--- src/rtl/spike_encoder_if.sv ---
// spike_encoder_if: character stream handshake and frame abort into the spike encoder
interface spike_encoder_if;
  logic [7:0] char_in;
  logic       char_in_valid;
  logic       char_in_ready;
  logic       flush;
  modport master (output char_in, char_in_valid, flush, input char_in_ready);
  modport slave  (input char_in, char_in_valid, flush, output char_in_ready);
endinterface

--- src/rtl/spike_encoder.sv ---
// spike_encoder: ASCII character to rate-coded 4-neuron spike frame (burst windows then silent gap)
// Define SPIKE_ENCODER_DROP_EN to add LFSR-driven stochastic spike suppression.
module spike_encoder #(
  parameter logic [4:0] WINDOW_SIZE  = 5'd16,
  parameter logic [3:0] SPIKE_PERIOD = 4'd2,
  parameter logic [3:0] REPEAT_WIN   = 4'd4,
  parameter logic [3:0] GAP_WIN      = 4'd1
) (
  input  logic             clk,
  input  logic             rst_n,
  spike_encoder_if.slave   s_if,
  output logic [3:0]       o_spike_pattern,
  output logic             o_busy,
  output logic             o_frame_start,
  output logic             o_frame_done,
  output logic             o_bad_char
);
  typedef enum logic [1:0] {IDLE, BURST, GAP} state_t;
  state_t     r_state;
  logic [4:0] r_phase;
  logic [3:0] r_win;
  logic [3:0] r_pat;
  logic [3:0] w_map;
  logic       w_ok;
  logic       w_wrap;
  logic [4:0] w_nphase;
  logic [3:0] w_nwin;
  logic [3:0] w_nwins;
  logic       w_last;
  logic       w_nlast;
  logic       w_fire;
  logic       w_tail;
  logic [3:0] w_keep;

  always_comb begin
    w_ok  = 1'b1;
    w_map = 4'b0000;
    case (s_if.char_in)
      8'h41:   w_map = 4'b0001;
      8'h42:   w_map = 4'b0010;
      8'h43:   w_map = 4'b0100;
      8'h44:   w_map = 4'b1000;
      8'h45:   w_map = 4'b0011;
      8'h46:   w_map = 4'b1100;
      8'h47:   w_map = 4'b0101;
      8'h48:   w_map = 4'b1010;
      8'h20:   w_map = 4'b0000;
      default: w_ok  = 1'b0;
    endcase
  end

  assign s_if.char_in_ready = (r_state == IDLE) && !s_if.flush;

  assign w_wrap   = r_phase == WINDOW_SIZE - 5'd1;
  assign w_nphase = w_wrap ? 5'd0 : r_phase + 5'd1;
  assign w_nwin   = w_wrap ? r_win + 4'd1 : r_win;
  assign w_nwins  = (r_state == BURST) ? REPEAT_WIN : GAP_WIN;
  assign w_last   = w_wrap && (r_win == w_nwins - 4'd1);
  assign w_nlast  = (w_nphase == WINDOW_SIZE - 5'd1) && (w_nwin == w_nwins - 4'd1);
  assign w_fire   = (w_nphase % {1'b0, SPIKE_PERIOD}) == 5'd0;
  // the current state is the frame's final segment: GAP, or BURST when there is no gap
  assign w_tail   = (r_state == GAP) || (GAP_WIN == 4'd0);

`ifdef SPIKE_ENCODER_DROP_EN
  logic [7:0] r_lfsr;
  assign w_keep = {|r_lfsr[7:6], |r_lfsr[5:4], |r_lfsr[3:2], |r_lfsr[1:0]};
  always_ff @(posedge clk or negedge rst_n)
    if (!rst_n) r_lfsr <= 8'hA5;
    else if (r_state == BURST) r_lfsr <= {r_lfsr[6:0], r_lfsr[7] ^ r_lfsr[5] ^ r_lfsr[4] ^ r_lfsr[3]};
`else
  assign w_keep = 4'hF;
`endif

  always_ff @(posedge clk or negedge rst_n) begin
    if (!rst_n) begin
      r_state         <= IDLE;
      r_phase         <= 5'd0;
      r_win           <= 4'd0;
      r_pat           <= 4'd0;
      o_spike_pattern <= 4'd0;
      o_busy          <= 1'b0;
      o_frame_start   <= 1'b0;
      o_frame_done    <= 1'b0;
      o_bad_char      <= 1'b0;
    end else if (r_state == IDLE) begin
      o_frame_done  <= 1'b0;
      o_frame_start <= 1'b0;
      o_bad_char    <= 1'b0;
      if (s_if.char_in_valid && s_if.char_in_ready) begin
        if (w_ok) begin
          r_state         <= BURST;
          r_pat           <= w_map;
          r_phase         <= 5'd0;
          r_win           <= 4'd0;
          o_spike_pattern <= w_map & w_keep;
          o_busy          <= 1'b1;
          o_frame_start   <= 1'b1;
        end else begin
          o_bad_char <= 1'b1;
        end
      end
    end else if (s_if.flush || (w_last && w_tail)) begin
      r_state         <= IDLE;
      r_phase         <= 5'd0;
      r_win           <= 4'd0;
      o_spike_pattern <= 4'd0;
      o_busy          <= 1'b0;
      o_frame_start   <= 1'b0;
      o_frame_done    <= 1'b0;
    end else if (w_last) begin
      r_state         <= GAP;
      r_phase         <= 5'd0;
      r_win           <= 4'd0;
      o_spike_pattern <= 4'd0;
      o_frame_start   <= 1'b0;
      o_frame_done    <= 1'b0;
    end else begin
      r_phase         <= w_nphase;
      r_win           <= w_nwin;
      o_spike_pattern <= (r_state == BURST && w_fire) ? r_pat & w_keep : 4'd0;
      o_frame_start   <= 1'b0;
      o_frame_done    <= w_tail && w_nlast;
    end
  end
endmodule
--- src/flat_wrapper.sv ---
// flat-port wrapper written by rule: the top's interface ports become plain ports
module spike_encoder_flat 
#(
  parameter logic [4:0] WINDOW_SIZE  = 5'd16,
  parameter logic [3:0] SPIKE_PERIOD = 4'd2,
  parameter logic [3:0] REPEAT_WIN   = 4'd4,
  parameter logic [3:0] GAP_WIN      = 4'd1
)
  (clk, rst_n, o_spike_pattern, o_busy, o_frame_start, o_frame_done, o_bad_char, s_if_char_in, s_if_char_in_valid, s_if_flush, s_if_char_in_ready);
  spike_encoder_if s_if_i ();
  input  logic clk;
  input  logic rst_n;
  output logic [3:0] o_spike_pattern;
  output logic o_busy;
  output logic o_frame_start;
  output logic o_frame_done;
  output logic o_bad_char;
  input wire logic [$bits(s_if_i.char_in)-1:0] s_if_char_in;
  input wire logic [$bits(s_if_i.char_in_valid)-1:0] s_if_char_in_valid;
  input wire logic [$bits(s_if_i.flush)-1:0] s_if_flush;
  output wire logic [$bits(s_if_i.char_in_ready)-1:0] s_if_char_in_ready;
  assign s_if_i.char_in = s_if_char_in;
  assign s_if_i.char_in_valid = s_if_char_in_valid;
  assign s_if_i.flush = s_if_flush;
  assign s_if_char_in_ready = s_if_i.char_in_ready;
  spike_encoder #(.WINDOW_SIZE(WINDOW_SIZE), .SPIKE_PERIOD(SPIKE_PERIOD), .REPEAT_WIN(REPEAT_WIN), .GAP_WIN(GAP_WIN)) u_core (.clk(clk), .rst_n(rst_n), .s_if(s_if_i), .o_spike_pattern(o_spike_pattern), .o_busy(o_busy), .o_frame_start(o_frame_start), .o_frame_done(o_frame_done), .o_bad_char(o_bad_char));
endmodule
--- config.mk ---
export PLATFORM = ihp-sg13g2
export DESIGN_NAME = spike_encoder_flat
export DESIGN_NICKNAME = d
export VERILOG_FILES = /design/src/rtl/spike_encoder_if.sv /design/src/rtl/spike_encoder.sv /design/src/flat_wrapper.sv
export SDC_FILE = /design/constraint.sdc
export NUM_CORES = 1
export LEC_CHECK = 0
export BUFFER_PORTS_ARGS = -buffer_cell sg13g2_buf_2
export CORE_ASPECT_RATIO = 1.2
export CORE_MARGIN = 17
export CORE_UTILIZATION = 50
export DETAILED_ROUTE_END_ITERATION = 12
export PLACE_DENSITY = 0.72
export SLEW_MARGIN = 20
export SYNTH_ARGS = -nofsm -noshare
export SYNTH_HDL_FRONTEND = slang
export SYNTH_SLANG_ARGS = --single-unit
--- constraint.sdc ---
create_clock -name clk -period 1.4 [get_ports clk]
set_input_delay 0.14 -clock clk [delete_from_list [all_inputs] [get_ports clk]]
set_output_delay 0.14 -clock clk [all_outputs]
set_load 0.03 [all_outputs]
--- ihp-sg13g2_excerpts/config.mk ---
# From ihp-sg13g2/config.mk (excerpt)
# A value set with ?= is a default, which the design's own settings replace.
export DONT_USE_CELLS += \
sg13g2_lgcp_1 \
sg13g2_sighold \
sg13g2_slgcp_1 \
sg13g2_dfrbp_2
export IO_PLACER_V ?= Metal2
export IO_PLACER_H ?= Metal3
export MIN_ROUTING_LAYER    ?= Metal2
export MAX_ROUTING_LAYER    ?= Metal5
--- ihp-sg13g2_excerpts/tech.lef ---
# From ihp-sg13g2/lef/sg13g2_tech.lef (excerpt)
LAYER Metal2
  TYPE ROUTING ;
  DIRECTION VERTICAL ;
  PITCH 0.48 ;
  WIDTH 0.20 ;
END Metal2
LAYER Metal3
  TYPE ROUTING ;
  DIRECTION HORIZONTAL ;
  PITCH 0.42 ;
  WIDTH 0.20 ;
END Metal3
LAYER Metal4
  TYPE ROUTING ;
  DIRECTION VERTICAL ;
  PITCH 0.48 ;
  WIDTH 0.20 ;
END Metal4
LAYER Metal5
  TYPE ROUTING ;
  DIRECTION HORIZONTAL ;
  PITCH 0.42 ;
  WIDTH 0.20 ;
END Metal5
# From ihp-sg13g2/lef/sg13g2_stdcell.lef (excerpt)
SITE CoreSite
  CLASS CORE ;
  SIZE 0.48 BY 3.78 ;
END CoreSite
--- ihp-sg13g2_excerpts/setRC.tcl ---
# From ihp-sg13g2/setRC.tcl (excerpt)
# Resistance in kohm and capacitance in pF, per um of wire. Final timing uses extracted values instead.
set_layer_rc -layer Metal2 -resistance 2.53519E-03 -capacitance 1.69121E-04
set_layer_rc -layer Metal3 -resistance 1.54329E-03 -capacitance 1.82832E-04
set_layer_rc -layer Metal4 -resistance 6.31424E-04 -capacitance 1.66454E-04
set_layer_rc -layer Metal5 -resistance 6.84051E-04 -capacitance 8.57431E-05
set_wire_rc -signal -resistance 2.07259E-03 -capacitance 1.73072E-04
set_wire_rc -clock -resistance 2.48603E-03 -capacitance 1.44812E-04
--- ihp-sg13g2_excerpts/cells.lib ---
/* Parts of the Liberty data used for synthesis and timing (excerpt, values as in the source).
   Cells: for some kinds of gate, the type with the most total area after synthesis of run 1. It
   also covers part of the worst setup path after layout of run 1. Delay tables are given for some
   arcs of that path, cut to the rows and columns near its slews and loads. Of an arc's conditions,
   only those that set its delay on the path are kept. Further tables are examples, with their first
   few index points only. Other cells, attributes and tables are omitted. */
/* ihp-sg13g2/lib/sg13g2_stdcell_typ_1p20V_25C.lib */
library (sg13g2_stdcell_typ_1p20V_25C) {
  delay_model : table_lookup;
  capacitive_load_unit (1,pf);
  leakage_power_unit : "1pW";
  time_unit : "1ns";
  voltage_unit : "1V";
  nom_temperature : 25;
  nom_voltage : 1.2;
  operating_conditions (sg13g2_stdcell_typ_1p20V_25C) {
    process : 1;
    temperature : 25;
    voltage : 1.2;
  }
  power_lut_template (POWER_7x7ds1) {
    variable_1 : input_transition_time;
    variable_2 : total_output_net_capacitance;
  }
  lu_table_template (TIMING_DELAY_7x7ds1) {
    variable_1 : input_net_transition;
    variable_2 : total_output_net_capacitance;
  }
  power_lut_template (passive_POWER_7x1ds1) {
    variable_1 : input_transition_time;
  }
  cell (sg13g2_a21oi_1) {
    area : 9.072;
    cell_leakage_power : 114.477;
    pin (Y) {
      direction : "output";
      function : "!((A1*A2)+B1)";
      timing () {
        related_pin : "B1";
        timing_sense : negative_unate;
        timing_type : combinational;
        when : "(A1 * !A2)";
        cell_fall (TIMING_DELAY_7x7ds1) {
          index_1 ("0.0186, 0.0966, 0.174");
          index_2 ("0.001, 0.0234, 0.039");
          values ( \
            "0.0222611, 0.0743531, 0.10908", \
            "0.0440485, 0.120523, 0.158282", \
            "0.0556424, 0.155019, 0.199287" \
          );
        }
      }
    }
    pin (A1) {
      direction : "input";
      capacitance : 0.00301392;
      rise_capacitance : 0.00298592;
      fall_capacitance : 0.00304192;
    }
    pin (A2) {
      direction : "input";
      capacitance : 0.00304949;
      rise_capacitance : 0.00309582;
      fall_capacitance : 0.00300316;
    }
    pin (B1) {
      direction : "input";
      capacitance : 0.00287829;
      rise_capacitance : 0.0029488;
      fall_capacitance : 0.00280779;
    }
  }
  cell (sg13g2_a221oi_1) {
    area : 14.5152;
    pin (Y) {
      direction : "output";
      function : "!((A1*A2)+(B1*B2)+C1)";
      timing () {
        related_pin : "B2";
        timing_sense : negative_unate;
        timing_type : combinational;
        when : "(A1 * !A2 * B1 * !C1)";
        cell_rise (TIMING_DELAY_7x7ds1) {
          index_1 ("0.174, 0.3294");
          index_2 ("0.001, 0.0234, 0.039");
          values ( \
            "0.157489, 0.364341, 0.502094", \
            "0.190059, 0.415989, 0.55627" \
          );
        }
      }
    }
    pin (A1) {
      direction : "input";
      capacitance : 0.00296655;
      rise_capacitance : 0.00294125;
      fall_capacitance : 0.00299185;
    }
    pin (A2) {
      direction : "input";
      capacitance : 0.00300247;
      rise_capacitance : 0.00305076;
      fall_capacitance : 0.00295419;
    }
    pin (B1) {
      direction : "input";
      capacitance : 0.00292453;
      rise_capacitance : 0.00291621;
      fall_capacitance : 0.00293285;
    }
    pin (B2) {
      direction : "input";
      capacitance : 0.00302059;
      rise_capacitance : 0.00308525;
      fall_capacitance : 0.00295594;
    }
    pin (C1) {
      direction : "input";
      capacitance : 0.0028559;
      rise_capacitance : 0.00293337;
      fall_capacitance : 0.00277843;
    }
  }
  cell (sg13g2_dfrbpq_1) {
    area : 48.9888;
    cell_leakage_power : 510.516;
    pin (Q) {
      direction : "output";
      function : "IQ";
      timing () {
        related_pin : "CLK";
        timing_sense : non_unate;
        timing_type : rising_edge;
        cell_rise (TIMING_DELAY_7x7ds1) {
          index_1 ("0.0186, 0.0966");
          index_2 ("0.0234, 0.039");
          values ( \
            "0.221556, 0.264872", \
            "0.259702, 0.303134" \
          );
        }
      }
    }
    pin (CLK) {
      direction : "input";
      capacitance : 0.00276968;
      rise_capacitance : 0.00296935;
      fall_capacitance : 0.00253673;
      internal_power () {
        rise_power (passive_POWER_7x1ds1) {
          index_1 ("0.0186, 0.0966, 0.174");
          values ( \
            "0.0110468, 0.0106605, 0.0106869" \
          );
        }
      }
    }
    pin (D) {
      direction : "input";
      capacitance : 0.00141962;
      rise_capacitance : 0.00140953;
      fall_capacitance : 0.00142972;
    }
    pin (RESET_B) {
      direction : "input";
      capacitance : 0.00508666;
      rise_capacitance : 0.00509659;
      fall_capacitance : 0.00507838;
    }
    ff (IQ,IQN) {
      clear : "RESET_B'";
      clocked_on : "CLK";
      next_state : "D";
    }
  }
  cell (sg13g2_nand2_1) {
    area : 7.2576;
    pin (Y) {
      direction : "output";
      function : "!(A*B)";
      timing () {
        related_pin : "B";
        timing_sense : negative_unate;
        timing_type : combinational;
        cell_fall (TIMING_DELAY_7x7ds1) {
          index_1 ("0.0966, 0.174, 0.3294, 0.6408");
          index_2 ("0.0234, 0.039");
          values ( \
            "0.16506, 0.229528", \
            "0.196359, 0.264002", \
            "0.247586, 0.323694", \
            "0.327295, 0.421046" \
          );
        }
      }
    }
    pin (A) {
      direction : "input";
      capacitance : 0.00288593;
      rise_capacitance : 0.00292764;
      fall_capacitance : 0.00284422;
    }
    pin (B) {
      direction : "input";
      capacitance : 0.00297812;
      rise_capacitance : 0.00309603;
      fall_capacitance : 0.0028602;
    }
  }
  cell (sg13g2_nor4_2) {
    area : 21.7728;
    pin (Y) {
      direction : "output";
      function : "!(A+B+C+D)";
      timing () {
        related_pin : "C";
        timing_sense : negative_unate;
        timing_type : combinational;
        cell_rise (TIMING_DELAY_7x7ds1) {
          index_1 ("0.0966, 0.174");
          index_2 ("0.001, 0.0468");
          values ( \
            "0.115165, 0.392629", \
            "0.13108, 0.416917" \
          );
        }
      }
    }
    pin (A) {
      direction : "input";
      capacitance : 0.00575888;
      rise_capacitance : 0.00569235;
      fall_capacitance : 0.0058254;
    }
    pin (B) {
      direction : "input";
      capacitance : 0.00571716;
      rise_capacitance : 0.00569981;
      fall_capacitance : 0.0057345;
    }
    pin (C) {
      direction : "input";
      capacitance : 0.00567206;
      rise_capacitance : 0.00570015;
      fall_capacitance : 0.00564397;
    }
    pin (D) {
      direction : "input";
      capacitance : 0.00553397;
      rise_capacitance : 0.00571868;
      fall_capacitance : 0.00534926;
    }
  }
  cell (sg13g2_o21ai_1) {
    area : 9.072;
    cell_leakage_power : 126.64;
    pin (Y) {
      direction : "output";
      function : "!((A1+A2)*B1)";
      internal_power () {
        related_pin : "B1";
        rise_power (POWER_7x7ds1) {
          index_1 ("0.0186, 0.0966, 0.174");
          index_2 ("0.001, 0.0234");
          values ( \
            "0.00172614, 0.00224959", \
            "0.00156982, 0.00200902", \
            "0.00172095, 0.00186158" \
          );
        }
      }
    }
    pin (A1) {
      direction : "input";
      capacitance : 0.00337155;
      rise_capacitance : 0.00346418;
      fall_capacitance : 0.00327892;
    }
    pin (A2) {
      direction : "input";
      capacitance : 0.0033406;
      rise_capacitance : 0.00352754;
      fall_capacitance : 0.00315366;
    }
    pin (B1) {
      direction : "input";
      capacitance : 0.00320963;
      rise_capacitance : 0.00329962;
      fall_capacitance : 0.00311964;
    }
  }
}
# Yosys cells after proc, flatten, opt, wreduce, memory -nomap -nowiden
# Cells that the tools add are included.
classes:
  n_addsub: 3
  n_eq_ne: 17
  muxes: 38
  reduce_logical: 18
op_table:
  columns: ["cell", "count"]
  rows:
  - ["8-bit by 7-bit equality test with 1-bit output, second input constant", 8]
  - ["4-bit two-way mux", 12]
  - ["4-bit case mux with 8 select lines", 1]
  - ["5-bit two-way mux", 6]
  - ["1-bit two-way mux", 13]
  - ["5-bit by 4-bit equality test with 1-bit output, second input constant", 2]
  - ["2-bit two-way mux", 5]
  - ["3-bit AND reduction", 3]
  - ["9-bit OR reduction", 1]
  - ["4-bit equality test", 2]
  - ["8-bit by 6-bit equality test with 1-bit output, second input constant", 1]
  - ["1-bit logical AND", 7]
  - ["5-bit by 1-bit adder with 5-bit output, second input constant", 1]
  - ["5-bit logical NOT", 1]
  - ["4-bit by 1-bit adder with 4-bit output, second input constant", 1]
  - ["4-bit by 1-bit subtractor with 4-bit output, second input constant", 1]
  - ["3-bit two-way mux", 1]
  - ["3-bit nonzero test", 1]
  - ["2-bit by 1-bit equality test with 1-bit output, second input constant", 1]
  - ["2-bit equality test, second input constant", 1]
  - ["2-bit logical NOT", 1]
  - ["2-bit by 1-bit inequality test with 1-bit output, second input constant", 1]
  - ["2-bit inequality test, second input constant", 1]
  - ["2-bit AND reduction", 1]
  - ["3 further kinds", 3]
word_totals:
  elab_cells: 85
  out_inout_bits: 9
  ff_bits: 23
  input_bits: 12

# Longest topological paths before layout
# Gate-level depths: netlist of run 1.
logic_depth:
  word_depth: 9
  mapped_depth: 8

# Least setup slack after synthesis of run 1
# OpenSTA, ideal clock, no wires.
synth_timing:
  kind: "reg-to-reg"
  startpoint: "reg u_core.r_phase[2]"
  endpoint: "reg u_core.o_spike_pattern[0]"
  setup_slack_ps: 302
  path_stages_with_launch: 6
  arrival_ps: 973
  period_less_slack_ps: 1098
  t_required_ps: 1275
  n_path_buf: 0
  cell_sequence: "dfrbpq_1 nand3b_1 nor4_2 nand2_1 a221oi_1 a21oi_1"
synth_via:
  elab_chain_cells: 8
synth_rtl:
  columns: ["item", "line", "text"]
  rows:
  - ["start, declared", "spike_encoder.sv:20", "logic [4:0] r_phase;"]
  - ["start signal, assigned", "spike_encoder.sv:118", "r_phase <= w_nphase;"]
  - ["5-bit by 4-bit equality test with 1-bit output *", "spike_encoder.sv:54", "assign w_wrap = r_phase == WINDOW_SIZE - 5'd1;"]
  - ["5-bit two-way mux", "spike_encoder.sv:55", "assign w_nphase = w_wrap ? 5'd0 : r_phase + 5'd1;"]
  - ["5-bit logical NOT", "spike_encoder.sv:60", "assign w_fire = (w_nphase % {1'b0, SPIKE_PERIOD}) == 5'd0;"]
  - ["1-bit logical AND", "spike_encoder.sv:120", "o_spike_pattern <= (r_state == BURST && w_fire) ? r_pat & w_keep : 4'd0;"]
  - ["4-bit two-way mux", "spike_encoder.sv:120", null]
  - ["4-bit two-way mux", "spike_encoder.sv:110", "end else if (w_last) begin"]
  - ["4-bit two-way mux *", "spike_encoder.sv:102", "end else if (s_if.flush || (w_last && w_tail)) begin"]
  - ["4-bit two-way mux *", "spike_encoder.sv:85", "end else if (r_state == IDLE) begin"]
  - ["end signal, assigned", "spike_encoder.sv:95", "o_spike_pattern <= w_map & w_keep;"]
  - ["end signal, assigned", "spike_encoder.sv:120", null]
  - ["end, declared", "spike_encoder.sv:12", "output logic [3:0] o_spike_pattern,"]
# Mark *: on every way between the ends. The rest lies on a longest branch, timed or not.
# A chain may end at the register's enable or synchronous reset.

# Final worst setup path of run 1
layout_timing:
  startpoint: "reg u_core.r_phase[2]"
  endpoint: "reg u_core.o_spike_pattern[1]"
# The elaborated chain is that of the path after synthesis.

# The excerpt's cells in the synthesized netlist of run 1
synth_cell_usage:
  columns: ["lib_cell", "count", "area_um2"]
  rows:
  - ["dfrbpq_1", 23, 1126.7]
  - ["o21ai_1", 15, 136.1]
  - ["a21oi_1", 13, 117.9]
  - ["a221oi_1", 8, 116.1]
  - ["nand2_1", 13, 94.3]
  - ["nor4_2", 1, 21.8]
  - ["other types (22)", 104, 990.5]
  - ["all cells", 177, 2603.5]

# Slew, load and delay along the final worst setup path of run 1
# Extracted parasitics: loads include the wires, and delays are computed at the effective capacitance, not at the whole load.
layout_launch:
  kind: "reg-to-reg"
  launch_clk_at_ns: 0.1888
layout_path_arcs:
  columns: ["lib_cell", "pins", "edges", "wire_delay_in_ns", "in_slew_ns", "fanout", "load_cap_pF", "cell_delay_ns"]
  rows:
  - ["dfrbpq_1", "CLK to Q", "rise to rise", 0.0000, 0.0421, 6, 0.0299, 0.2508]
  - ["nand3b_1", "C to Y", "rise to fall", 0.0006, 0.1269, 2, 0.0114, 0.1591]
  - ["nor4_2", "C to Y", "fall to rise", 0.0002, 0.1213, 3, 0.0176, 0.2217]
  - ["nand2_1", "B to Y", "rise to fall", 0.0003, 0.2055, 5, 0.0285, 0.2288]
  - ["a221oi_1", "B2 to Y", "fall to rise", 0.0007, 0.1842, 1, 0.0047, 0.1940]
  - ["a21oi_1", "B1 to Y", "rise to fall", 0.0000, 0.1378, 1, 0.0022, 0.0550]
layout_capture:
  arrival_ns: 1.3000
  t_required_ns: 1.4734
  setup_slack_ns: 0.1734

==> key figures, run 1 <==
Global route
  – GRT Resource Usage Total: 6.728%
  – Largest net degree at the start of global routing: 9
  – Grt total ovfl: 0
  – Initial antenna violation count: 0
  – Vias in the first global route: between 1000 and 1500
  – Global-route wire length before repair: 8424 um

Route
  – Vias: 1385
  – Remaining DRCs: 0
  – TritonRoute pass-1 iters: 4
  – WL per Instance: 23.16 um
  – Vias per std cell: 6.595
  – Metal2 wire length: 2834 um
  – Metal3 routed WL: 1866 um
  – Antenna-violating nets left: 0
  – DR iter-0 viols: 147
  – Routed WL: 4864 um
  – WL Metal4: 163 um

Critical path
  – Crit path kind: flop to flop
  – CP endpoint kind: flop
  – Crit path DAT: roughly 1.3 ns
  – Startpoint Class: flop
  – Worst-path maximum fanout: 6
  – Worst EP required: 1.47 ns

Cells and area
  – N_diodes: 0
  – Cell Count, Final, Fillers Out: 210
  – Most common cell after layout, fill and taps aside: dfrbpq_1
  – Multi-input gate area: 0.001328 mm^2
  – Area Growth Syn to Fin: 11.15%
  – Most frequent cells in the layout: 23 x dfrbpq_1, 21 x buf_2, 15 x o21ai_1, 15 x inv_1, 14 x nor2_1
  – Share of layout cells above drive strength 1: 14.76%
  – # fillers: ~280
  – Storage cell area: 0.001127 mm^2
  – Nets@finish: 223

Placement
  – GPL Wtd Cong: 0.5271
  – Port Buf Inserts: 20
  – Dpl hpwl: 3815 um
  – Inst Count DP: about 200

Yosys
  – Cell Area, Synth: ~0.0026 mm^2
  – Synthesized net count: ~190
  – Sequential area share after synthesis: 43.28%
  – Synthesized flop and latch total: 23
  – Mean post-synth cell area: 14.71 um^2
  – Yosys warning total: 1
  – Distinct cell type count after synthesis: 28
  – Post-Syn Instances: 177
  – Primary FF master, synth: dfrbpq_1

Timing
  – Max-fanout violation count: 0
  – Worst-Margin Slew: between 0.2 and 0.25 ns
  – RSZ-0062 raised after global routing: no
  – Hold Slack: approximately 0.11 ns
  – Max_slew headroom: 90.23%
  – Max Transition Viols Final: 0
  – Fin Clk Skew: 0.002871 ns
  – Setup Total Neg Slack: 0 ns
  – Minimum clock period: 1.227 ns
  – Final hold vios: 0
  – Fmax: ~0.82 GHz
  – Setup Viol. Count Final: 0
  – Fin crit share: 87.62%

Power and ir drop
  – Cell Pwr Density: 583.4 mW/mm^2
  – Worst vdd ir: 0.002738 V
  – Leakage: approximately 140 nW

Floorplanning
  – IO Count: 21
  – Total core area: 0.004935 mm^2
  – # rows: 20
  – Die span in y: 113.1 um
  – Die X: between 90 and 100 um
  – Die area: 0.01129 mm^2
  – Well Taps: 0
  – Initial Util: 52.76%

Clocking
  – Post-CTS resize count: 0
  – Post-CTS Setup Repair Bufs: 0
  – Clock buffer depth: 2
  – CTS tree: built
  – Clk sinks: 23
  – H-tree levels: 2
  – Num CTS Buffers: 5
  – Root buffer cell: buf_4
  – # hold bufs at CTS: 0
  – Clock latency at the later pin of the worst-skew pair: 0.19 ns
  – Reg clk slew, reported paths: about 0.050 ns

Min path
  – HP Class: input pin to flop

Run
  – Number of max-cap violations: 0

Run status
  – Outcome: completed
routing by layer:
metal   vias up  GRT usage (%)  part of all wire [%]
Metal2      638          19.14                    58
Metal5        -              0                     0
Metal4        0              0                   3.4
Metal3       36          8.954                    38
Metal1      711              -                     -
power by group:
part	internal (W)	switching, W
Combinational	0.000121	0.000195
Sequential	0.00104	0.0000569
Clock	0.000134	0.000143
cells by family (layout without fill, tap and decap cells):
group	count (synthesis)	count (layout)	synth area share, %
mux	6	6	4.181
simple gates	84	84	29.27
flops	23	23	43.28
compound gates	41	41	16.44
xor+xnor	2	2	1.115
buf+inv	21	54	5.715
cell type report:
type	count	area share, %
Clock buffer	5	2.508
Clock inverter	1	0.1881
Sequential cell	23	38.93
Inverter	15	2.884
Timing Repair Buffer	33	9.592
Multi-Input combinational cell	133	45.89
cell usage after synthesis, types with 3 or more instances:
cell      instances  area share (%)
a221oi_1          8             4.5
nor2_1           14             3.9
dfrbpq_1         23              43
nor3_1           11             3.8
or2_1             6             2.1
nand3_1           7             2.4
buf_1             3            0.84
and2_1            7             2.4
nor4_1            3             1.3
a22oi_1           4             1.7
buf_4             3             1.7
and3_1            3             1.5
o21ai_1          15             5.2
a21oi_1          13             4.5
nand2b_1          9             3.1
mux2_1            6             4.2
nand3b_1          3             1.5
nor2b_1           4             1.4
nand2_1          13             3.6
inv_1            14             2.9
sequential cells by signal (all words and copies together), names as in the netlist:
| signal | count |
|---|---|
| u_core.r_phase | 5 |
| u_core.o_frame_start | 1 |
| u_core.r_win | 4 |
| u_core.r_pat | 4 |
| u_core.o_bad_char | 1 |
| u_core.o_busy | 1 |
| u_core.o_frame_done | 1 |
| u_core.r_state | 2 |
| u_core.o_spike_pattern | 4 |
through the flow:
stage / utilization, % / cell area (um^2) / total power, W / setup slack, ns
2_1_floorplan: - / 2604 / 0.001302 / 0.3020
3_3_place_gp: 57.06 / 2816 / 0.001413 / 0.1893
3_5_place_dp: 57.06 / 2816 / 0.001423 / 0.1165
4_1_cts: 58.64 / 2894 / 0.001701 / 0.1763
5_1_grt: 58.64 / 2894 / 0.001760 / 0.04887
6_report: 58.64 / 2894 / 0.001688 / 0.1734
worst max-delay path, stage by stage (launching register included):
cell and delay [ns]:
dfrbpq_1 0.25, nand3b_1 0.16, nor4_2 0.22, nand2_1 0.23, a221oi_1 0.19, a21oi_1 0.06
path summary, 6_finish.rpt:
check	from	to	slack, ns	cells past startpoint
min reg2reg	u_core.o_spike_pattern[3]	u_core.o_spike_pattern[3]	0.29	2
min	s_if_flush	u_core.r_state[1]	0.11	2
max reg2reg	u_core.r_phase[2]	u_core.o_spike_pattern[1]	0.17	5
min in group asynchronous	rst_n	u_core.o_frame_done	0.17	1
max	u_core.r_phase[2]	u_core.o_spike_pattern[1]	0.17	5
max in group asynchronous	rst_n	u_core.r_win[3]	0.92	2
Power figures use the tool's default switching activity.
==> inputs of run 2 (changes only) <==
==> constraint.sdc (replaced) <==
create_clock -name clk -period 1.4 [get_ports clk]
set_input_delay 0.28 -clock clk [delete_from_list [all_inputs] [get_ports clk]]
set_output_delay 0.28 -clock clk [all_outputs]
set_load 0.03 [all_outputs]
==> run 2 against run 1 <==
  * Design area up 0.75%
  * Routed wire length down 3.2%
  * Largest power group unchanged
  * Core utilization up 0.44 points
  * Global-route usage down 0.45 points
  * Clock power down 2%
  * Critical endpoint is now u_core.o_spike_pattern[0]
  * Sequential cell count unchanged
  * Sequential power about the same
==> key figures, run 2 (synthesized netlist as in run 1, its figures left out) <==
Run status
  – Outcome: completed

Clocking
  – Clock latency at the later pin of the worst-skew pair: 0.19 ns (about the same)
  – Reg clk slew, reported paths: 0.04 ns (about the same)
  – H-tree levels: 2 (unchanged)
  – Num CTS Buffers: 5 (unchanged)
  – Root buffer cell: buf_4
  – Clk sinks: 23 (unchanged)
  – Post-CTS Setup Repair Bufs: 0 (unchanged)
  – # hold bufs at CTS: 0 (unchanged)
  – Post-CTS resize count: 0 (unchanged)
  – Clock buffer depth: 2 (unchanged)
  – CTS tree: built

Timing
  – Max_slew headroom: 90.65% (+0.42 points)
  – Setup Total Neg Slack: 0 ns (unchanged)
  – RSZ-0062 raised after global routing: no
  – Fin Clk Skew: 0.002945 ns (+0.00007387 ns)
  – Setup Viol. Count Final: 0 (unchanged)
  – Final hold vios: 0 (unchanged)
  – Minimum clock period: 1.198 ns (-0.02871 ns)
  – Fmax: 0.8348 GHz (+2.4%)
  – Max Transition Viols Final: 0 (unchanged)
  – Final worst slack: 0.2021 ns (+0.02871 ns)
  – Worst-Margin Slew: 0.2345 ns (-0.01061 ns)
  – Fin crit share: 85.57% (-2.1 points)
  – Max-fanout violation count: 0 (unchanged)

Placement
  – GPL Wtd Cong: 0.5293 (+0.42%)
  – Dpl hpwl: 3793 um (-0.57%)
  – Port Buf Inserts: 20 (unchanged)
  – Pre-CTS setup slack: 0.02112 ns (-0.09541 ns)

Route
  – TritonRoute pass-1 iters: 4 (unchanged)
  – DR iter-0 viols: 83 (-44%)
  – Vias per std cell: 6.484 (-1.7%)
  – Routed WL: 4709 um (-3.2%)
  – WL per Instance: 22.11 um (-4.6%)
  – Antenna-violating nets left: 0 (unchanged)
  – Remaining DRCs: 0 (unchanged)
  – Vias: 1381 (-0.29%)

Power and ir drop
  – Cell Pwr Density: 575.2 mW/mm^2 (-1.4%)
  – Power share of the clock group: 16.2% (-0.2 points)
  – Worst vdd ir: 0.003076 V (+12%)
  – Net Sw Frac: 22.81% (-0.56 points)
  – Logic pwr share: 18.4% (-0.3 points)
  – P_sw: 0.0003825 W (-3.1%)
  – Cell-internal power: 0.001295 W (about the same)
  – Sequential share of power: 65.5% (+0.6 points)
  – Leakage: 137.5 nW (-0.91%)

Floorplanning
  – Die span in y: 113.1 um (unchanged)
  – Total core area: 0.004935 mm^2 (unchanged)
  – IO Count: 21 (unchanged)
  – Initial Util: 52.76% (unchanged)
  – Well Taps: 0 (unchanged)
  – Die area: 0.01129 mm^2 (unchanged)
  – # rows: 20 (unchanged)
  – Die X: 99.88 um (unchanged)

Critical path
  – R2R depth: 5 (unchanged)
  – Reg-to-reg setup timing slack: 0.20 ns (+0.03 ns)
  – CP endpoint kind: flop
  – Slowest stage delay, CP: 0.25 ns (about the same)
  – Worst EP required: 1.47 ns (about the same)
  – Worst path bufs/invs: 0 (unchanged)
  – Crit path kind: flop to flop
  – Crit path DAT: 1.27 ns (-0.03 ns)
  – Reg2reg end: u_core.o_spike_pattern[0]
  – CP max stage cell: dfrbpq_1
  – Reg2Reg Launch Point: u_core.r_phase[2]
  – CP top delay family: simple AND/OR/NAND/NOR gates
  – CP cell instances: nand3b_1, nor4_2, nand2_1, a221oi_1, a21oi_1
  – Startpoint Class: flop
  – Worst-path maximum fanout: 6 (unchanged)

Cells and area
  – Nets@finish: 226 (+1.3%)
  – Largest register FFs: 5 (unchanged)
  – Biggest register: u_core.r_phase
  – Most frequent cells in the layout: 23 x dfrbpq_1, 21 x buf_2, 15 x o21ai_1, 15 x inv_1, 15 x buf_1
  – N_diodes: 0 (unchanged)
  – Most common cell after layout, fill and taps aside: dfrbpq_1
  – Share of layout cells above drive strength 1: 14.55% (-0.21 points)
  – Area Growth Syn to Fin: 11.99%
  – # fillers: 279 (+0.72%)

Min path
  – HP Class: flop to flop
  – Hold_sp: u_core.o_busy
  – Hold Path Sink: u_core.o_busy
  – Hold Crit Depth: 2 (unchanged)

Global route
  – Largest net degree at the start of global routing: 9 (unchanged)
  – Vias in the first global route: 1309 (-1.4%)
  – GRT Resource Usage Total: 6.282% (-0.45 points)
  – Grt total ovfl: 0 (unchanged)
  – Initial antenna violation count: 0 (unchanged)
  – Global-route wire length before repair: 7754 um (-8.0%)

Run
  – Number of max-cap violations: 0 (unchanged)
-- run 2: cell types whose count changed in the layout (fill, tap and decap cells not counted) --
cell,before,now
buf_1,12,15
-- run 2: worst max-delay path by stage --
stage / start / cells past startpoint / slack (ns) / endpoint
floorplan: s_if_char_in[2] / 7 / 0.23 / u_core.r_pat[2]
global placement: s_if_char_in[1] / 7 / 0.11 / u_core.o_spike_pattern[2]
detailed placement: s_if_char_in[3] / 7 / 0.02 / u_core.r_win[1]
CTS: u_core.r_phase[2] / 5 / 0.21 / u_core.o_spike_pattern[0]
global route: u_core.r_phase[2] / 5 / 0.07 / u_core.o_frame_done
finish: u_core.r_phase[2] / 5 / 0.20 / u_core.o_spike_pattern[0]
-- run 2: worst reg2reg max path, stage by stage (launching register included) --
cell and delay, ns:
dfrbpq_1 0.25, nand3b_1 0.16, nor4_2 0.22, nand2_1 0.20
a221oi_1 0.20, a21oi_1 0.06
-- run 2: area by class of cell --
cell class | instances | area, um^2 | area share, %
Clock inverter | 1 | 5.443 | 0.1867
Multi-Input combinational cell | 133 | 1328 | 45.55
Timing Repair Buffer | 36 | 299.4 | 10.27
Sequential cell | 23 | 1127 | 38.64
Inverter | 15 | 83.46 | 2.862
Clock buffer | 5 | 72.58 | 2.489
-- run 2: per-stage QoR --
stage               power, W  hold slack, ns  cells  utilization [%]  area [um^2]
global route        0.001750          0.3104    213            59.08         2916
global placement    0.001410          0.2782    207            57.50         2838
floorplan           0.001302          0.2663    177                -         2604
finish              0.001677          0.2960    213            59.08         2916
detailed placement  0.001420          0.2842    207            57.50         2838
CTS                 0.001689          0.2959    213            59.08         2916
-- run 2: power by group through the flow --
stage / combinational, W / sequential [W] / clock [W]
CTS: 0.000312 / 0.00110 / 0.000279
floorplan: 0.000148 / 0.00115 / 0
finish: 0.000308 / 0.00110 / 0.000271
detailed placement: 0.000311 / 0.00111 / 0
global route: 0.000340 / 0.00111 / 0.000304
global placement: 0.000305 / 0.00111 / 0
-- run 2: routing by layer --
metal | wire length [um] | GRT usage [%] | vias up
Metal4 | 208 | 0 | 0
Metal5 | 0 | 0 | -
Metal3 | 1820 | 8.887 | 40
Metal2 | 2680 | 17.19 | 625
Metal1 | - | - | 716
==> inputs of run 3 (changes only) <==
PLACE_DENSITY = unset   (was 0.72)
PLACE_DENSITY_LB_ADDON = 0.3   (was unset)
==> run 3 against run 2 <==
  * Sequential cell count did not move
  * Sequential share of layout area rose by 0.19 points
  * Critical path depth did not move
  * Core utilization fell by 0.29 points
  * Cell count fell by 0.94%
  * Via count fell by 1.7%
  * Die area did not move
  * Critical endpoint is now u_core.o_spike_pattern[3]
  * Largest cell class unchanged
==> key figures, run 3 (synthesized netlist as in run 1, its figures left out) <==
Route
  – WL Metal4: 262 um (+26%)
  – Metal3 routed WL: 1875 um (+3.0%)
  – TritonRoute pass-1 iters: 4 (unchanged)
  – WL per Instance: 21.99 um (-0.53%)
  – Vias: 1358 (-1.7%)
  – Vias per std cell: 6.436 (-0.73%)
  – Routed WL: 4640 um (-1.5%)
  – Remaining DRCs: 0 (unchanged)
  – Metal2 wire length: 2502 um (-6.6%)
  – Antenna-violating nets left: 0 (unchanged)
  – DR iter-0 viols: 105 (+27%)

Critical path
  – Slowest stage delay, CP: 0.25 ns (about the same)
  – Crit path DAT: 1.30 ns (+0.03 ns)
  – Startpoint Class: flop
  – Reg2reg end: u_core.o_spike_pattern[3]
  – Worst setup path start: u_core.r_phase[2]
  – R2R depth: 5 (unchanged)
  – Setup crit end: u_core.o_spike_pattern[3]
  – Reg2Reg Launch Point: u_core.r_phase[2]
  – CP cell instances: nand3b_1, nor4_2, nand2_1, a221oi_1, a21oi_1
  – CP endpoint kind: flop
  – Reg-to-reg setup timing slack: 0.16 ns (-0.04 ns)
  – Crit path kind: flop to flop
  – CP max stage cell: dfrbpq_1
  – Worst-path maximum fanout: 6 (unchanged)
  – Worst EP required: 1.46 ns (about the same)

Floorplanning
  – Well Taps: 0 (unchanged)
  – Die span in y: 113.1 um (unchanged)
  – Initial Util: 52.76% (unchanged)
  – IO Count: 21 (unchanged)
  – Die area: 0.01129 mm^2 (unchanged)
  – Total core area: 0.004935 mm^2 (unchanged)
  – # rows: 20 (unchanged)
  – Die X: 99.88 um (unchanged)

Global route
  – Initial antenna violation count: 0 (unchanged)
  – GRT Resource Usage Total: 6.358% (+0.076 points)
  – Global-route wire length before repair: 7876 um (+1.6%)
  – Grt total ovfl: 0 (unchanged)
  – Largest net degree at the start of global routing: 9 (unchanged)
  – Vias in the first global route: 1340 (+2.4%)

Timing
  – Final hold vios: 0 (unchanged)
  – Max-fanout violation count: 0 (unchanged)
  – Worst-Margin Slew: 0.2279 ns (-0.006550 ns)
  – Minimum clock period: 1.239 ns (+0.04109 ns)
  – RSZ-0062 raised after global routing: no
  – Max_slew headroom: 90.91% (+0.26 points)
  – Fin Clk Skew: 0.004497 ns (+0.001552 ns)
  – Final worst slack: 0.1610 ns (-0.04109 ns)
  – Max Transition Viols Final: 0 (unchanged)
  – Fin crit share: 88.50% (+2.9 points)
  – Setup Total Neg Slack: 0 ns (unchanged)
  – Setup Viol. Count Final: 0 (unchanged)
  – Fmax: 0.8071 GHz (-3.3%)

Power and ir drop
  – Worst vdd ir: 0.002668 V (-13%)
  – P_sw: 0.0003856 W (+0.82%)
  – Cell Pwr Density: 579.0 mW/mm^2 (+0.65%)
  – Logic pwr share: 18.5% (about the same)
  – Total chip power: 0.001680 W (+0.15%)
  – Sequential share of power: 65.3% (-0.2 points)
  – Cell-internal power: 0.001294 W (about the same)
  – Power share of the clock group: 16.1% (about the same)
  – Leakage: 134.5 nW (-2.2%)
  – Net Sw Frac: 22.96% (+0.15 points)

Clocking
  – Post-CTS Setup Repair Bufs: 0 (unchanged)
  – Clock latency at the later pin of the worst-skew pair: 0.19 ns (about the same)
  – H-tree levels: 2 (unchanged)
  – CTS tree: built
  – Post-CTS resize count: 0 (unchanged)
  – Num CTS Buffers: 5 (unchanged)
  – Root buffer cell: buf_4
  – Reg clk slew, reported paths: 0.04 ns (about the same)
  – Clk sinks: 23 (unchanged)
  – Clock buffer depth: 2 (unchanged)
  – # hold bufs at CTS: 0 (unchanged)

Cells and area
  – Cell area after layout: 0.002901 mm^2 (-0.50%)
  – Most frequent cells in the layout: 23 x dfrbpq_1, 21 x buf_2, 15 x o21ai_1, 15 x inv_1, 14 x nor2_1
  – Nets@finish: 224 (-0.88%)
  – # fillers: 294 (+5.4%)
  – Area Growth Syn to Fin: 11.43%
  – Storage cell area: 0.001127 mm^2 (unchanged)
  – Share of layout cells above drive strength 1: 14.69% (+0.14 points)
  – Multi-input gate area: 0.001328 mm^2 (unchanged)
  – N_diodes: 0 (unchanged)
  – Largest register FFs: 5 (unchanged)
  – Biggest register: u_core.r_phase
  – Final core utilization: 58.79% (-0.29 points)
  – Most common cell after layout, fill and taps aside: dfrbpq_1

Min path
  – HP Class: input pin to flop
  – Hold Crit Depth: 2 (unchanged)

Run status
  – Outcome: completed

Placement
  – Pre-CTS setup slack: 0.03183 ns (+0.01071 ns)
  – GPL Wtd Cong: 0.5068 (-4.3%)
  – Port Buf Inserts: 20 (unchanged)
  – DP Area: 0.002823 mm^2 (-0.51%)
  – Dpl hpwl: 3763 um (-0.79%)

Run
  – Number of max-cap violations: 0 (unchanged)
==> run 3: changes by cell type in the layout (fill, tap and decap cells not counted), sizes merged <==
cell  delta
buf      -2
==> run 3: worst min path at each step <==
stage | slack [ns] | end | startpoint
finish | 0.27 | u_core.r_state[1] | s_if_flush
global route | 0.27 | u_core.r_state[1] | s_if_flush
CTS | 0.26 | u_core.r_state[1] | s_if_flush
detailed placement | 0.28 | u_core.o_spike_pattern[0] | u_core.o_spike_pattern[0]
global placement | 0.28 | u_core.o_spike_pattern[3] | u_core.o_spike_pattern[3]
floorplan | 0.27 | u_core.r_pat[1] | u_core.r_pat[1]
==> run 3: metal layers <==
layer,GRT usage [%],share of wire (%),vias to the layer above
Metal2,17.11,54,601
Metal1,-,-,713
Metal4,0.4331,5.6,0
Metal5,0,0,-
Metal3,8.887,40,44
==> run 3: layout make-up <==
type                       instances  share of cell area (%)
clock buffer                       5                   2.502
clock inverter                     1                  0.1876
inverter                          15                   2.877
multi-input combinational        133                   45.78
sequential                        23                   38.84
timing repair buffer              34                   9.819
==> run 3: per-stage QoR <==
| stage | instances | hold WS, ns |
|---|---|---|
| 2_1_floorplan | 177 | 0.2663 |
| 3_3_place_gp | 205 | 0.2792 |
| 3_5_place_dp | 205 | 0.2817 |
| 4_1_cts | 211 | 0.2620 |
| 5_1_grt | 211 | 0.2686 |
| 6_report | 211 | 0.2687 |
==> run 3: worst max-delay path: cells and delay by family (launching register included) <==
kind / cells / cell delay (ns)
compound gates: 2 / 0.27
flops: 1 / 0.25
simple gates: 3 / 0.59
==> run 3: power by group through the flow <==
| stage | Clock [W] | Sequential, W | Combinational (W) |
|---|---|---|---|
| 6_report | 0.000271 | 0.00110 | 0.000311 |
| 3_3_place_gp | 0 | 0.00111 | 0.000308 |
| 4_1_cts | 0.000279 | 0.00110 | 0.000316 |
| 5_1_grt | 0.000303 | 0.00111 | 0.000345 |
| 2_1_floorplan | 0 | 0.00115 | 0.000148 |
| 3_5_place_dp | 0 | 0.00111 | 0.000314 |
